**config.mk**
```make
export PLATFORM = asap7
export DESIGN_NAME = pi_uart_tx_flat
export DESIGN_NICKNAME = d
export VERILOG_FILES = /design/src/rtl/pi_uart_tx_if.sv /design/src/rtl/pi_uart_tx.sv /design/src/flat_wrapper.sv
export SDC_FILE = /design/constraint.sdc
export NUM_CORES = 1
export LEC_CHECK = 0
export BUFFER_PORTS_ARGS = -buffer_cell BUFx2_ASAP7_75t_R
export CAP_MARGIN = 0
export CORE_UTILIZATION = 55
export CORNER = BC
export CTS_CLUSTER_DIAMETER = 30
export CTS_CLUSTER_SIZE = 10
export DETAILED_ROUTE_END_ITERATION = 12
export GPL_ROUTABILITY_DRIVEN = 0
export PLACE_DENSITY = 0.79
export SETUP_SLACK_MARGIN = 40.0
export SYNTH_ARGS = -nofsm -noshare
export SYNTH_HDL_FRONTEND = slang
export SYNTH_SLANG_ARGS = --single-unit
```
**constraint.sdc**
```tcl
# times in ps, capacitances in fF
create_clock -name clk12 -period 220 [get_ports clk12]
set_clock_uncertainty 5 [all_clocks]
set_input_delay 44 -clock clk12 [delete_from_list [all_inputs] [get_ports clk12]]
set_output_delay 44 -clock clk12 [all_outputs]
set_load 10 [all_outputs]
```
**src/rtl/pi_uart_tx_if.sv**
```systemverilog
// Byte-offer bus between fabric logic and the Pi UART transmitter.
//
// valid/ready: the master drives data_in and raises data_valid; a byte
// moves on every rising clock edge where data_valid && data_ready are both
// high. While data_valid=1 and data_ready=0 the master holds data_in
// stable and keeps data_valid high. data_ready does not depend
// combinationally on data_valid.
interface pi_uart_tx_if;
  logic [7:0] data_in;
  logic       data_valid;
  logic       data_ready;

  modport master (output data_in, output data_valid, input data_ready);
  modport slave  (input data_in, input data_valid, output data_ready);
endinterface

```
**src/rtl/pi_uart_tx.sv**
```systemverilog
// 8N1 UART transmitter, FPGA-to-Pi direction of the GPIO link.
// Bytes are queued in a small FIFO and shifted out LSB-first at CLK_HZ/BAUD.
// Stop-to-start runs back-to-back when the FIFO still holds data.
module pi_uart_tx #(
  parameter int CLK_HZ     = 12000000,
  parameter int BAUD       = 115200,
  parameter int FIFO_DEPTH = 4
) (
  input  logic             clk12,
  input  logic             sys_rst_n,
  pi_uart_tx_if.slave      bus,
  output logic             tx_out,
  output logic             tx_active,
  output logic [1:0]       state_dbg
);

  // Bit period in clock cycles; must be at least 2.
  localparam int DIV = CLK_HZ / BAUD;
  localparam int CW  = (DIV > 1) ? $clog2(DIV) : 1;
  // FIFO_DEPTH must be a power of two so pointers wrap naturally.
  localparam int AW  = $clog2(FIFO_DEPTH);

  localparam logic [CW-1:0] BAUD_LAST = CW'(DIV - 1);
  localparam logic [CW-1:0] BAUD_ONE  = CW'(1);
  localparam logic [AW:0]   FULL_CNT  = (AW + 1)'(FIFO_DEPTH);
  localparam logic [AW:0]   CNT_ONE   = (AW + 1)'(1);
  localparam logic [AW-1:0] PTR_ONE   = AW'(1);

  typedef enum logic [1:0] {
    IDLE  = 2'd0,
    START = 2'd1,
    DATA  = 2'd2,
    STOP  = 2'd3
  } state_t;

  state_t        state, state_next;
  logic [CW-1:0] baud_cnt, baud_next;
  logic [2:0]    bit_idx, idx_next;
  logic [7:0]    shift_q, shift_next;
  logic          tx_q, tx_next;
  logic          baud_end;

  logic [7:0]    mem [FIFO_DEPTH];
  logic [AW-1:0] wr_ptr, rd_ptr;
  logic [AW:0]   count, count_next;
  logic          ready_q;
  logic          push, pop;
  logic          fifo_empty;
  logic [7:0]    head;

  assign push       = bus.data_valid && ready_q;
  assign fifo_empty = (count == '0);
  assign head       = mem[rd_ptr];

  assign bus.data_ready = ready_q;
  assign tx_out         = tx_q;
  assign state_dbg      = state;

  // FIFO occupancy after this edge; push and pop together cancel out.
  always_comb begin
    count_next = count;
    case ({push, pop})
      2'b10:   count_next = count + CNT_ONE;
      2'b01:   count_next = count - CNT_ONE;
      default: count_next = count;
    endcase
  end

  // Frame sequencer: decides next line level, shift contents and FIFO pop.
  always_comb begin
    state_next = state;
    baud_next  = baud_cnt + BAUD_ONE;
    idx_next   = bit_idx;
    shift_next = shift_q;
    tx_next    = tx_q;
    pop        = 1'b0;
    baud_end   = (baud_cnt == BAUD_LAST);
    case (state)
      IDLE: begin
        baud_next = '0;
        if (!fifo_empty) begin
          pop        = 1'b1;
          shift_next = head;
          tx_next    = 1'b0;
          state_next = START;
        end
      end
      START: begin
        if (baud_end) begin
          baud_next  = '0;
          tx_next    = shift_q[0];
          idx_next   = 3'd0;
          state_next = DATA;
        end
      end
      DATA: begin
        if (baud_end) begin
          baud_next = '0;
          if (bit_idx == 3'd7) begin
            tx_next    = 1'b1;
            state_next = STOP;
          end else begin
            shift_next = {1'b0, shift_q[7:1]};
            tx_next    = shift_q[1];
            idx_next   = bit_idx + 3'd1;
          end
        end
      end
      STOP: begin
        if (baud_end) begin
          baud_next = '0;
          // Chain straight into the next start bit when more data waits.
          if (!fifo_empty) begin
            pop        = 1'b1;
            shift_next = head;
            tx_next    = 1'b0;
            state_next = START;
          end else begin
            state_next = IDLE;
          end
        end
      end
      default: begin
        baud_next  = '0;
        tx_next    = 1'b1;
        state_next = IDLE;
      end
    endcase
  end

  // FIFO storage; contents need no reset since count gates every read.
  always_ff @(posedge clk12) begin
    if (push) mem[wr_ptr] <= bus.data_in;
  end

  // State, counters, FIFO pointers and registered status outputs.
  always_ff @(posedge clk12 or negedge sys_rst_n) begin
    if (!sys_rst_n) begin
      state     <= IDLE;
      baud_cnt  <= '0;
      bit_idx   <= 3'd0;
      shift_q   <= 8'h00;
      tx_q      <= 1'b1;
      wr_ptr    <= '0;
      rd_ptr    <= '0;
      count     <= '0;
      ready_q   <= 1'b1;
      tx_active <= 1'b0;
    end else begin
      state     <= state_next;
      baud_cnt  <= baud_next;
      bit_idx   <= idx_next;
      shift_q   <= shift_next;
      tx_q      <= tx_next;
      count     <= count_next;
      ready_q   <= (count_next != FULL_CNT);
      tx_active <= (state_next != IDLE) || (count_next != '0);
      if (push) wr_ptr <= wr_ptr + PTR_ONE;
      if (pop)  rd_ptr <= rd_ptr + PTR_ONE;
    end
  end

endmodule

```
**src/flat_wrapper.sv**
```systemverilog
// flat-port wrapper written by rule: the top's interface ports become plain ports
module pi_uart_tx_flat 
#(
  parameter int CLK_HZ     = 12000000,
  parameter int BAUD       = 115200,
  parameter int FIFO_DEPTH = 4
)
  (clk12, sys_rst_n, tx_out, tx_active, state_dbg, bus_data_in, bus_data_valid, bus_data_ready);
  pi_uart_tx_if bus_i ();
  input  logic clk12;
  input  logic sys_rst_n;
  output logic tx_out;
  output logic tx_active;
  output logic [1:0] state_dbg;
  input wire logic [$bits(bus_i.data_in)-1:0] bus_data_in;
  input wire logic [$bits(bus_i.data_valid)-1:0] bus_data_valid;
  output wire logic [$bits(bus_i.data_ready)-1:0] bus_data_ready;
  assign bus_i.data_in = bus_data_in;
  assign bus_i.data_valid = bus_data_valid;
  assign bus_data_ready = bus_i.data_ready;
  pi_uart_tx #(.CLK_HZ(CLK_HZ), .BAUD(BAUD), .FIFO_DEPTH(FIFO_DEPTH)) u_core (.clk12(clk12), .sys_rst_n(sys_rst_n), .bus(bus_i), .tx_out(tx_out), .tx_active(tx_active), .state_dbg(state_dbg));
endmodule
```
# --- After elaboration in Yosys (flattened, before gate mapping) ---
# Memories as Yosys holds them, arrays and structs flattened.
# Index checks and enable logic that the tools add are counted.
classes:
  n_reduce_logical: 12
  mux: 30
  n_eq_ne: 12
  n_addsub: 6
ops:
  columns: ["cell", "count"]
  rows:
  - ["$mux W8", 4]
  - ["$pmux W8 S3", 1]
  - ["$pmux W7 S2", 1]
  - ["$pmux W3 S2", 2]
  - ["$mux W1", 10]
  - ["$mux W2", 5]
  - ["$mux W3", 3]
  - ["$pmux W2 S4", 1]
  - ["$reduce_and A4 Y1", 2]
  - ["$add A7 B1 Y7 const B", 1]
  - ["$eq A7 B7 Y1 const B", 1]
  - ["$mux W7", 1]
  - ["$add A3 B1 Y3 const B", 2]
  - ["$eq A2 B2 Y1 const B", 3]
  - ["$ne A2 B1 Y1 const B", 3]
  - ["$reduce_bool A3 Y1", 2]
  - ["$add A2 B1 Y2 const B", 2]
  - ["$eq A2 B1 Y1 const B", 2]
  - ["$pmux W1 S4", 1]
  - ["$reduce_bool A2 Y1", 2]
  - ["$eq A3 B3 Y1 const B", 1]
  - ["$logic_not A3 Y1", 1]
  - ["$ne A3 B3 Y1 const B", 1]
  - ["$reduce_and A3 Y1", 1]
  - ["7 further kinds", 7]
totals:
  inputBits: 11
  output_inout_bits: 5
  mem_count: 1
  mem_bits_rw: 32
  word_cells: 71
  register_bits: 30
mem_list:
  columns: ["memory", "words", "word_bits", "read_ports", "rd_ports_with_merged_regs", "wr", "line_no", "rtl"]
  rows:
  - ["u_core.mem", 4, 8, 1, 0, 1, "pi_uart_tx.sv:43", "logic [7:0] mem [FIFO_DEPTH];"]

# --- Longest topological paths before layout ---
# Gate-level depths: netlist of the first run.
logic_depth:
  ltp_word: 8
  ltp_mapped: 8
  mapped_depth_nobuf: 5

# --- Least setup slack after synthesis of the first run ---
# OpenSTA, ideal clock, no wires.
synth_timing:
  path_kind: "register -> register"
  startpoint: "register u_core.ready_q, in the netlist u_core.bus.data_ready"
  endpoint: "memory u_core.mem[3][7]"
  setup_slack_ps: 11.4
  arrival_ps: 188.5
  setup_ps: 15.0
  path_buffers: 2
  required_time_ps: 200.0
  path_stages_with_launch: 8
  path_cell_list: "DFFASRHQNx1 INVx2 NAND2x1 OR3x1 BUFx3 BUFx3 NAND2x1 OA21x2"
synth_between:
  elab_chain_cells: 3
synth_lines:
  columns: ["element", "line_no", "rtl"]
  rows:
  - ["start, declared", "pi_uart_tx.sv:46", "logic ready_q;"]
  - ["start signal, assigned", "pi_uart_tx.sv:156", "ready_q <= (count_next != FULL_CNT);"]
  - ["$logic_and A1 B1 Y1", "pi_uart_tx.sv:51", "assign push = bus.data_valid && ready_q;"]
  - ["$mux W1", "pi_uart_tx.sv:133", "if (push) mem[wr_ptr] <= bus.data_in;"]
  - ["$mux W1 (not written as such)", "pi_uart_tx.sv:133", null]
  - ["end, declared", "pi_uart_tx.sv:43", null]
# Every way passes these cells.

# --- Worst setup path after layout of the first run ---
layout_timing:
  startpoint: "register u_core.baud_cnt[0]"
  endpoint: "register u_core.ready_q, in the netlist u_core.bus.data_ready"
layout_between:
  elab_chain_cells: 6
  word_cells_on_any_way: 7
  classes_between: "4 x eq/ne; 3 x mux"
layout_lines:
  columns: ["element", "line_no", "rtl"]
  rows:
  - ["start, declared", "pi_uart_tx.sv:37", "logic [CW-1:0] baud_cnt, baud_next;"]
  - ["start signal, assigned", "pi_uart_tx.sv:151", "baud_cnt <= baud_next;"]
  - ["$eq A7 B7 Y1 (*)", "pi_uart_tx.sv:77", "baud_end = (baud_cnt == BAUD_LAST);"]
  - ["$mux W1 (*)", "pi_uart_tx.sv:110", "if (baud_end) begin"]
  - ["$pmux W1 S2 (*)", "pi_uart_tx.sv:78", "case (state)"]
  - ["$eq A2 B1 Y1 / $eq A2 B2 Y1 (equally long branches)", "pi_uart_tx.sv:62", "case ({push, pop})"]
  - ["$pmux W3 S2 (*)", "pi_uart_tx.sv:62", null]
  - ["$ne A3 B3 Y1 (*)", "pi_uart_tx.sv:156", null]
# Mark *: on every way between the ends. The rest lies on a longest branch, timed or not.
# A chain may end at the register's enable or synchronous reset.

==> results.md, run 1 <==
- Synth Area per Inst: 0.142 sq um
- Logic pwr share: 35.4%
- Layout cell share with drive strength beyond 1: 42.6%
- Worst path cell trace: NOR3x2 -> AO31x2 -> BUFx6f -> NAND3x1 -> OA21x2 -> OA31x2
- Routed wire length: 825 microns
- Clock Tree Root: BUFx2
- Core ar.: 81.3 sq um
- Max-Cap Viols: 0
- Hold Vio Cnt, Final: 0
- Switching share of power: 31.0%
- Clock group share of total power: 23.3%
- Core Util, Final: 69.7%
- Final setup TNS: 0 ps
- Syn-to-layout area delta: 21.9%
- CP Data Required Time: 248 ps
- Max Slew Vio Count: 0
- Final setup violation count: 0
- Routed length per instance: 1.70 microns
- Register bit total from synthesis: 62
- PortBufs: 15
- CTS Buf Count: 9
- FP Rows: 33
- Static Leak: 37.4 nW
- Crit-path leading delay family: flip-flops
- Clock transition at path regs: 26 ps
- N_diodes: 0
- Fillers: 395
- DRT iter0 DRCs: 51
- FF-to-FF setup slack: 26 ps
- Critical Path Start: u_core.baud_cnt[0]
- Peak VDD IR: 6.94 mV
- GRT overflow: 0
- Worst skew pair latency: 46 ps
- RR Endpoint: u_core.bus.data_ready
- Yosys cell types: 38
- Vias in the first global route: 2913
- Max Freq: 5140 MHz
- Pin count of the biggest net entering global routing: 18
- Share of flip-flops with an asynchronous set or reset: 48.4%
- Remaining DRCs: 0
- Levels on crit path: 6
- Synth Cell Area: 46.5 sq um
- Pre-antenna DRT Iters: 2
- GRT Total Usage: 8.11%
- Worst Tran Pin Value: 56.6 ps
- CP startpoint kind: register
- Slowest-stage cell, CP: DFFASRHQNx1
- Vias per Instance: 6.63
- Nets: 424
- Die area: 125 sq um
- Internal power: 1.20 mW
- R2R cell count: 6
- Worst Path Max Fanout: 4
- Type of the most critical hold path: in -> async
- CTS tree: built
- Worst setup path class: reg -> reg
- Syn. warnings: 1
- RR Startpoint: u_core.baud_cnt[0]
- Initial core utilization: 57.2%
- Mapped Cells: 327
- CTS sink count: 62
- Seq pwr share: 41.3%
- Crit path buffers/inverters: 1
- RSZ-0062 raised after global routing: yes
- Antenna viol nets, final: 0
- Die Wd: 11.2 microns
- Psw: 539 uW
- Power Density: 30600 nW/um^2
- Worst EP arrival: 222 ps
- Minimum clock period: 194 ps
- Clk buf depth: 2
- H-tree Lvls: 3
- First-pass GRT wire length: 1310 microns
- Die Y: 11.2 microns
- Slew HR: 82.3%
- Type of element capturing the critical path: register
- DP HPWL: 514 microns
- Share of the yosys chip area belonging to registers: 44.5%
- Ys flop type: DFFHQNx1
- Crit path to: u_core.bus.data_ready
- Ports: 16
- Status: completed
- Tcrit/Tclk final: 88.4%
- Slowest stage delay, CP: 61 ps
- Vias: 3210
-- sequential cells by signal (all words and copies together), names as in the netlist --
| register | cells |
|---|---|
| u_core.mem | 32 |
| u_core.shift_q | 8 |
| u_core.baud_cnt | 7 |
| u_core.bit_idx | 3 |
| u_core.count | 3 |
| u_core.rd_ptr | 2 |
| u_core.state_dbg | 2 |
| u_core.wr_ptr | 2 |
| u_core.bus.data_ready | 1 |
| u_core.tx_active | 1 |
| u_core.tx_out | 1 |
-- worst register-to-register path, stage by stage, from the launching register on --
cell,delay (ps)
DFFASRHQNx1,61
NOR3x2,26
AO31x2,26
BUFx6f,17
NAND3x1,11
OA21x2,18
OA31x2,18
-- power by group through the flow --
stage | registers [mW] | clock network, mW | logic (mW)
finish | 0.717 | 0.405 | 0.614
CTS | 0.718 | 0.404 | 0.608
detailed placement | 0.737 | 0 | 0.572
global placement | 0.735 | 0 | 0.564
global route | 0.726 | 0.419 | 0.641
floorplan | 0.724 | 0 | 0.571
-- cell usage after synthesis, types with 5 or more instances --
cell type    number  area share (%)
NAND2x1          59              11
OA21x2           41             9.0
DFFHQNx1         32              20
DFFASRHQNx1      30              24
INVx1            28             2.6
OR3x1            17             3.2
OA211x2          16             4.0
AO21x1           13             2.4
AND2x2           11             2.1
AND3x1           11             2.1
BUFx3            10             1.9
AOI21x1           8             2.0
XNOR2x2           7             2.4
OAI21x1           6             1.5
BUFx2             5            0.78
-- worst min-delay path by stage --
stage | start | endpoint | cells past startpoint
6_report | sys_rst_n | u_core.wr_ptr[1] | 2
5_1_grt | sys_rst_n | u_core.wr_ptr[0] | 2
4_1_cts | sys_rst_n | u_core.count[1] | 2
2_1_floorplan | sys_rst_n | u_core.bus.data_ready | 0
3_5_place_dp | u_core.tx_out | u_core.tx_out | 1
3_3_place_gp | u_core.tx_out | u_core.tx_out | 1
-- cell type report --
| class | instances | area [sq um] | area share, % |
|---|---|---|---|
| inverter | 31 | 1.44 | 2.55 |
| tap | 66 | 1.92 | 3.40 |
| clock inverter | 2 | 0.175 | 0.309 |
| multi-input combinational | 216 | 23.4 | 41.3 |
| sequential | 62 | 20.7 | 36.5 |
| tie | 30 | 1.31 | 2.32 |
| timing repair buffer | 63 | 5.69 | 10.0 |
| clock buffer | 14 | 2.00 | 3.52 |
-- cell families (layout without fill, tap and decap cells) --
family          Yosys count  in the layout  share of synthesized area (%)
flops                    62             62                           44.5
xor+xnor                 10             10                           3.48
other cells               1             30                         0.0941
buf+inv                  49            110                           6.59
compound gates           94             95                           22.7
simple gates            111            111                           22.6
-- per-stage QoR --
| stage | cell area [sq um] | hold WS, ps | setup WS [ps] | power, mW | instances |
|---|---|---|---|---|---|
| 6_report | 56.7 | 6.49 | 25.6 | 1.74 | 484 |
| 5_1_grt | 56.7 | 4.96 | 21.4 | 1.79 | 484 |
| 4_1_cts | 56.1 | 6.63 | 27.9 | 1.73 | 478 |
| 3_5_place_dp | 50.8 | 34.4 | 20.9 | 1.31 | 432 |
| 3_3_place_gp | 50.8 | 33.4 | 22.5 | 1.30 | 432 |
| 2_1_floorplan | 49.2 | 13.2 | 25.3 | 1.29 | 356 |
-- what timing repair did --
item | 4_1_cts | 5_1_grt
pin swaps | 15 | 6
gates resized for setup | 15 | 3
setup buffers | 28 | 6
cloned | 1 | 0
endpoints found under the setup margin | 22 | 31
hold buffers | 1 | 0
endpoints found under the hold margin | 13 | 0
-- cells in the final DEF, fill, tap and decap left out, drive strengths merged --
cell type,netlist,final
AOI21,8,8
OR4,1,1
DFFASRHQN,30,30
AO211,1,1
AO32,2,2
INV,31,33
AND2,11,11
OR2,1,1
AO22,1,2
XNOR2,8,8
BUF,18,77
NOR3,2,2
AOI211,3,3
AO21,13,13
AO221,1,1
DFFHQN,32,32
XOR2,2,2
OA31,1,1
NAND3,4,4
TIEHI,1,30
OA21,41,41
OA211,16,16
NOR2,1,1
AO31,1,1
OR5,2,2
OAI21,6,6
AND3,11,11
AND4,2,2
OR3,17,17
NAND2,59,59
-- routing by layer --
| metal | global-route usage (%) | up-vias | routed length (microns) |
|---|---|---|---|
| M6 | 0 | 0 | 0 |
| M1 | - | 1244 | - |
| M3 | 16.4 | 171 | 411 |
| M5 | 2.39 | 0 | 31 |
| M4 | 2.24 | 27 | 74 |
| M7 | 0 | - | 0 |
| M2 | 18.5 | 1768 | 309 |
Note: power is estimated with default switching activity, not from simulation.
==> run 2, diff against run 1 <==
==> constraint.sdc (replaced) <==
# times in ps, capacitances in fF
create_clock -name clk12 -period 210 [get_ports clk12]
set_clock_uncertainty 5 [all_clocks]
set_input_delay 42 -clock clk12 [delete_from_list [all_inputs] [get_ports clk12]]
set_output_delay 42 -clock clk12 [all_outputs]
set_load 10 [all_outputs]
==> results.md, run 2 (synthesis results as in run 1) <==
- Seq pwr share: 41.5% (was 41.3%)
- Type of the most critical hold path: in -> async (unchanged)
- Setup WS pre-CTS: 11.2 ps (was 20.9 ps)
- CTS Buf Count: 9 (unchanged)
- Die Wd: 11.2 microns (unchanged)
- N_diodes: 0 (unchanged)
- Max reg flops: 32 (unchanged)
- RR Startpoint: u_core.state_dbg[0] (was u_core.baud_cnt[0])
- Top flop regs: u_core.mem: 32 flops, u_core.shift_q: 8 flops, u_core.baud_cnt: 7 flops (unchanged)
- Switching share of power: 33.1% (was 31.0%)
- Antenna viol nets, final: 0 (unchanged)
- Worst Tran Pin Value: 56.3 ps (was 56.6 ps)
- Clk buf depth: 2 (unchanged)
- Routed wire length: 911 microns (was 825 microns)
- Vias per Instance: 6.68 (was 6.63)
- Final setup TNS: 0 ps (unchanged)
- Routed length per instance: 1.81 microns (was 1.70 microns)
- H-tree Lvls: 3 (unchanged)
- Worst EP arrival: 230 ps (was 222 ps)
- CTS tree: built (unchanged)
- Worst Path Max Fanout: 4 (unchanged)
- GRT overflow: 0 (unchanged)
- GRT Total Usage: 8.42% (was 8.11%)
- Die area: 125 sq um (unchanged)
- Max-Cap Viols: 0 (unchanged)
- Tcrit/Tclk final: 91.3% (was 88.4%)
- Hold Vio Cnt, Final: 0 (unchanged)
- DP HPWL: 531 microns (was 514 microns)
- Post-Place Cells: 434 (was 432)
- Worst setup path class: reg -> reg (unchanged)
- Minimum clock period: 192 ps (was 194 ps)
- PortBufs: 15 (unchanged)
- M2 wire length: 328 microns (was 309 microns)
- Core Util, Final: 73.5% (was 69.7%)
- Psw: 614 uW (was 539 uW)
- Design Area, Final: 59.8 sq um (was 56.7 sq um)
- Core ar.: 81.3 sq um (unchanged)
- CP Data Required Time: 249 ps (was 248 ps)
- Layout cell share with drive strength beyond 1: 49.8% (was 42.6%)
- CP startpoint kind: register (unchanged)
- Final setup violation count: 0 (unchanged)
- RSZ-0062 raised after global routing: yes (unchanged)
- Status: completed (unchanged)
- Die Y: 11.2 microns (unchanged)
- First-pass GRT wire length: 1370 microns (was 1310 microns)
- Vias: 3354 (was 3210)
- DRT iter0 DRCs: 57 (was 51)
- M3 wire length: 465 microns (was 411 microns)
- Pin count of the biggest net entering global routing: 22 (was 18)
- Power Density: 31100 nW/um^2 (was 30600 nW/um^2)
- Max Freq: 5210 MHz (was 5140 MHz)
- Routed wl M4: 95 microns (was 74 microns)
- Nets: 442 (was 424)
- Clock transition at path regs: 27 ps (was 26 ps)
- Peak VDD IR: 7.59 mV (was 6.94 mV)
- Largest Register: u_core.mem (unchanged)
- CTS sink count: 62 (unchanged)
- Placed inst area: 51.1 sq um (was 50.8 sq um)
- Pre-antenna DRT Iters: 4 (was 2)
- RR Endpoint: u_core.bus.data_ready (unchanged)
- R2R cell count: 5 (was 6)
- FP Rows: 33 (unchanged)
- Type of element capturing the critical path: register (unchanged)
- Slew HR: 82.4% (was 82.3%)
- Logic pwr share: 39.7% (was 35.4%)
- Syn-to-layout area delta: 28.6% (was 21.9%)
- Max Slew Vio Count: 0 (unchanged)
- Highest metal used: M5 (unchanged)
- Ports: 16 (unchanged)
- Vias in the first global route: 2974 (was 2913)
- Hold Slack: 2.20 ps (was 6.49 ps)
- Final setup margin: 18.2 ps (was 25.6 ps)
- Clock group share of total power: 18.8% (was 23.3%)
- Final Non-Filler Cells: 502 (was 484)
- Most frequent cells in the layout: 51 x BUFx3, 41 x OA21x2, 32 x DFFHQNx1 (was 49 x NAND2x1, 44 x BUFx3, 41 x OA21x2)
- Commonest non-fill, non-tap cell in the layout: BUFx3 (was NAND2x1)
- Initial core utilization: 57.2% (unchanged)
- Worst skew pair latency: 47 ps (was 46 ps)
- Internal power: 1.24 mW (was 1.20 mW)
- Clock Tree Root: BUFx2 (unchanged)
- FF-to-FF setup slack: 18 ps (was 26 ps)
- Static Leak: 41.8 nW (was 37.4 nW)
- Tot Pwr: 1.86 mW (was 1.74 mW)
- Remaining DRCs: 0 (unchanged)
-- run 2: layout make-up --
cell class	instances	area, sq um
Tie cell	30	1.31
Sequential cell	62	20.7
Tap cell	66	1.92
Multi-Input combinational cell	216	24.8
Timing Repair Buffer	81	7.83
Inverter	31	1.50
Clock buffer	14	1.59
Clock inverter	2	0.146
Fill cell	343	21.5
-- run 2: repair_timing --
item	CTS	global route
hold buffers	1	0
pin swaps	22	21
setup buffers	24	21
hold endpoints to repair	11	0
setup endpoints to repair	56	56
resized for setup	28	33
cloned	1	5
-- run 2: worst max-delay path by stage --
stage                                    from  slack [ps]  cells after the start                    end
after floorplan            u_core.baud_cnt[0]          15                      5     u_core.baud_cnt[6]
after global placement     u_core.baud_cnt[1]          15                      5      u_core.shift_q[4]
after detailed placement   u_core.baud_cnt[1]          11                      5      u_core.shift_q[4]
after CTS                 u_core.state_dbg[0]          19                      5  u_core.bus.data_ready
after global routing      u_core.state_dbg[0]          16                      5  u_core.bus.data_ready
final                     u_core.state_dbg[0]          18                      5  u_core.bus.data_ready
-- run 2: worst max-delay path, cell delays in order (launching register included) --
cell and delay [ps]:
DFFASRHQNx1 58, XNOR2x1 26, OA211x2 37, AO221x1 26
OA21x2 20, OA31x2 16
-- run 2: routing by layer --
layer | up-vias | GRT usage (%)
M5 | 0 | 3.07
M7 | - | 0
M4 | 23 | 1.82
M3 | 208 | 16.6
M1 | 1280 | -
M6 | 0 | 0
M2 | 1843 | 19.7
-- run 2: power by group through the flow --
stage          logic, mW  clock network, mW  registers (mW)
2_1_floorplan      0.612                  0           0.759
3_3_place_gp       0.597                  0           0.770
3_5_place_dp       0.605                  0           0.773
4_1_cts            0.657              0.348           0.750
5_1_grt            0.766              0.364           0.781
6_report           0.738              0.350           0.771
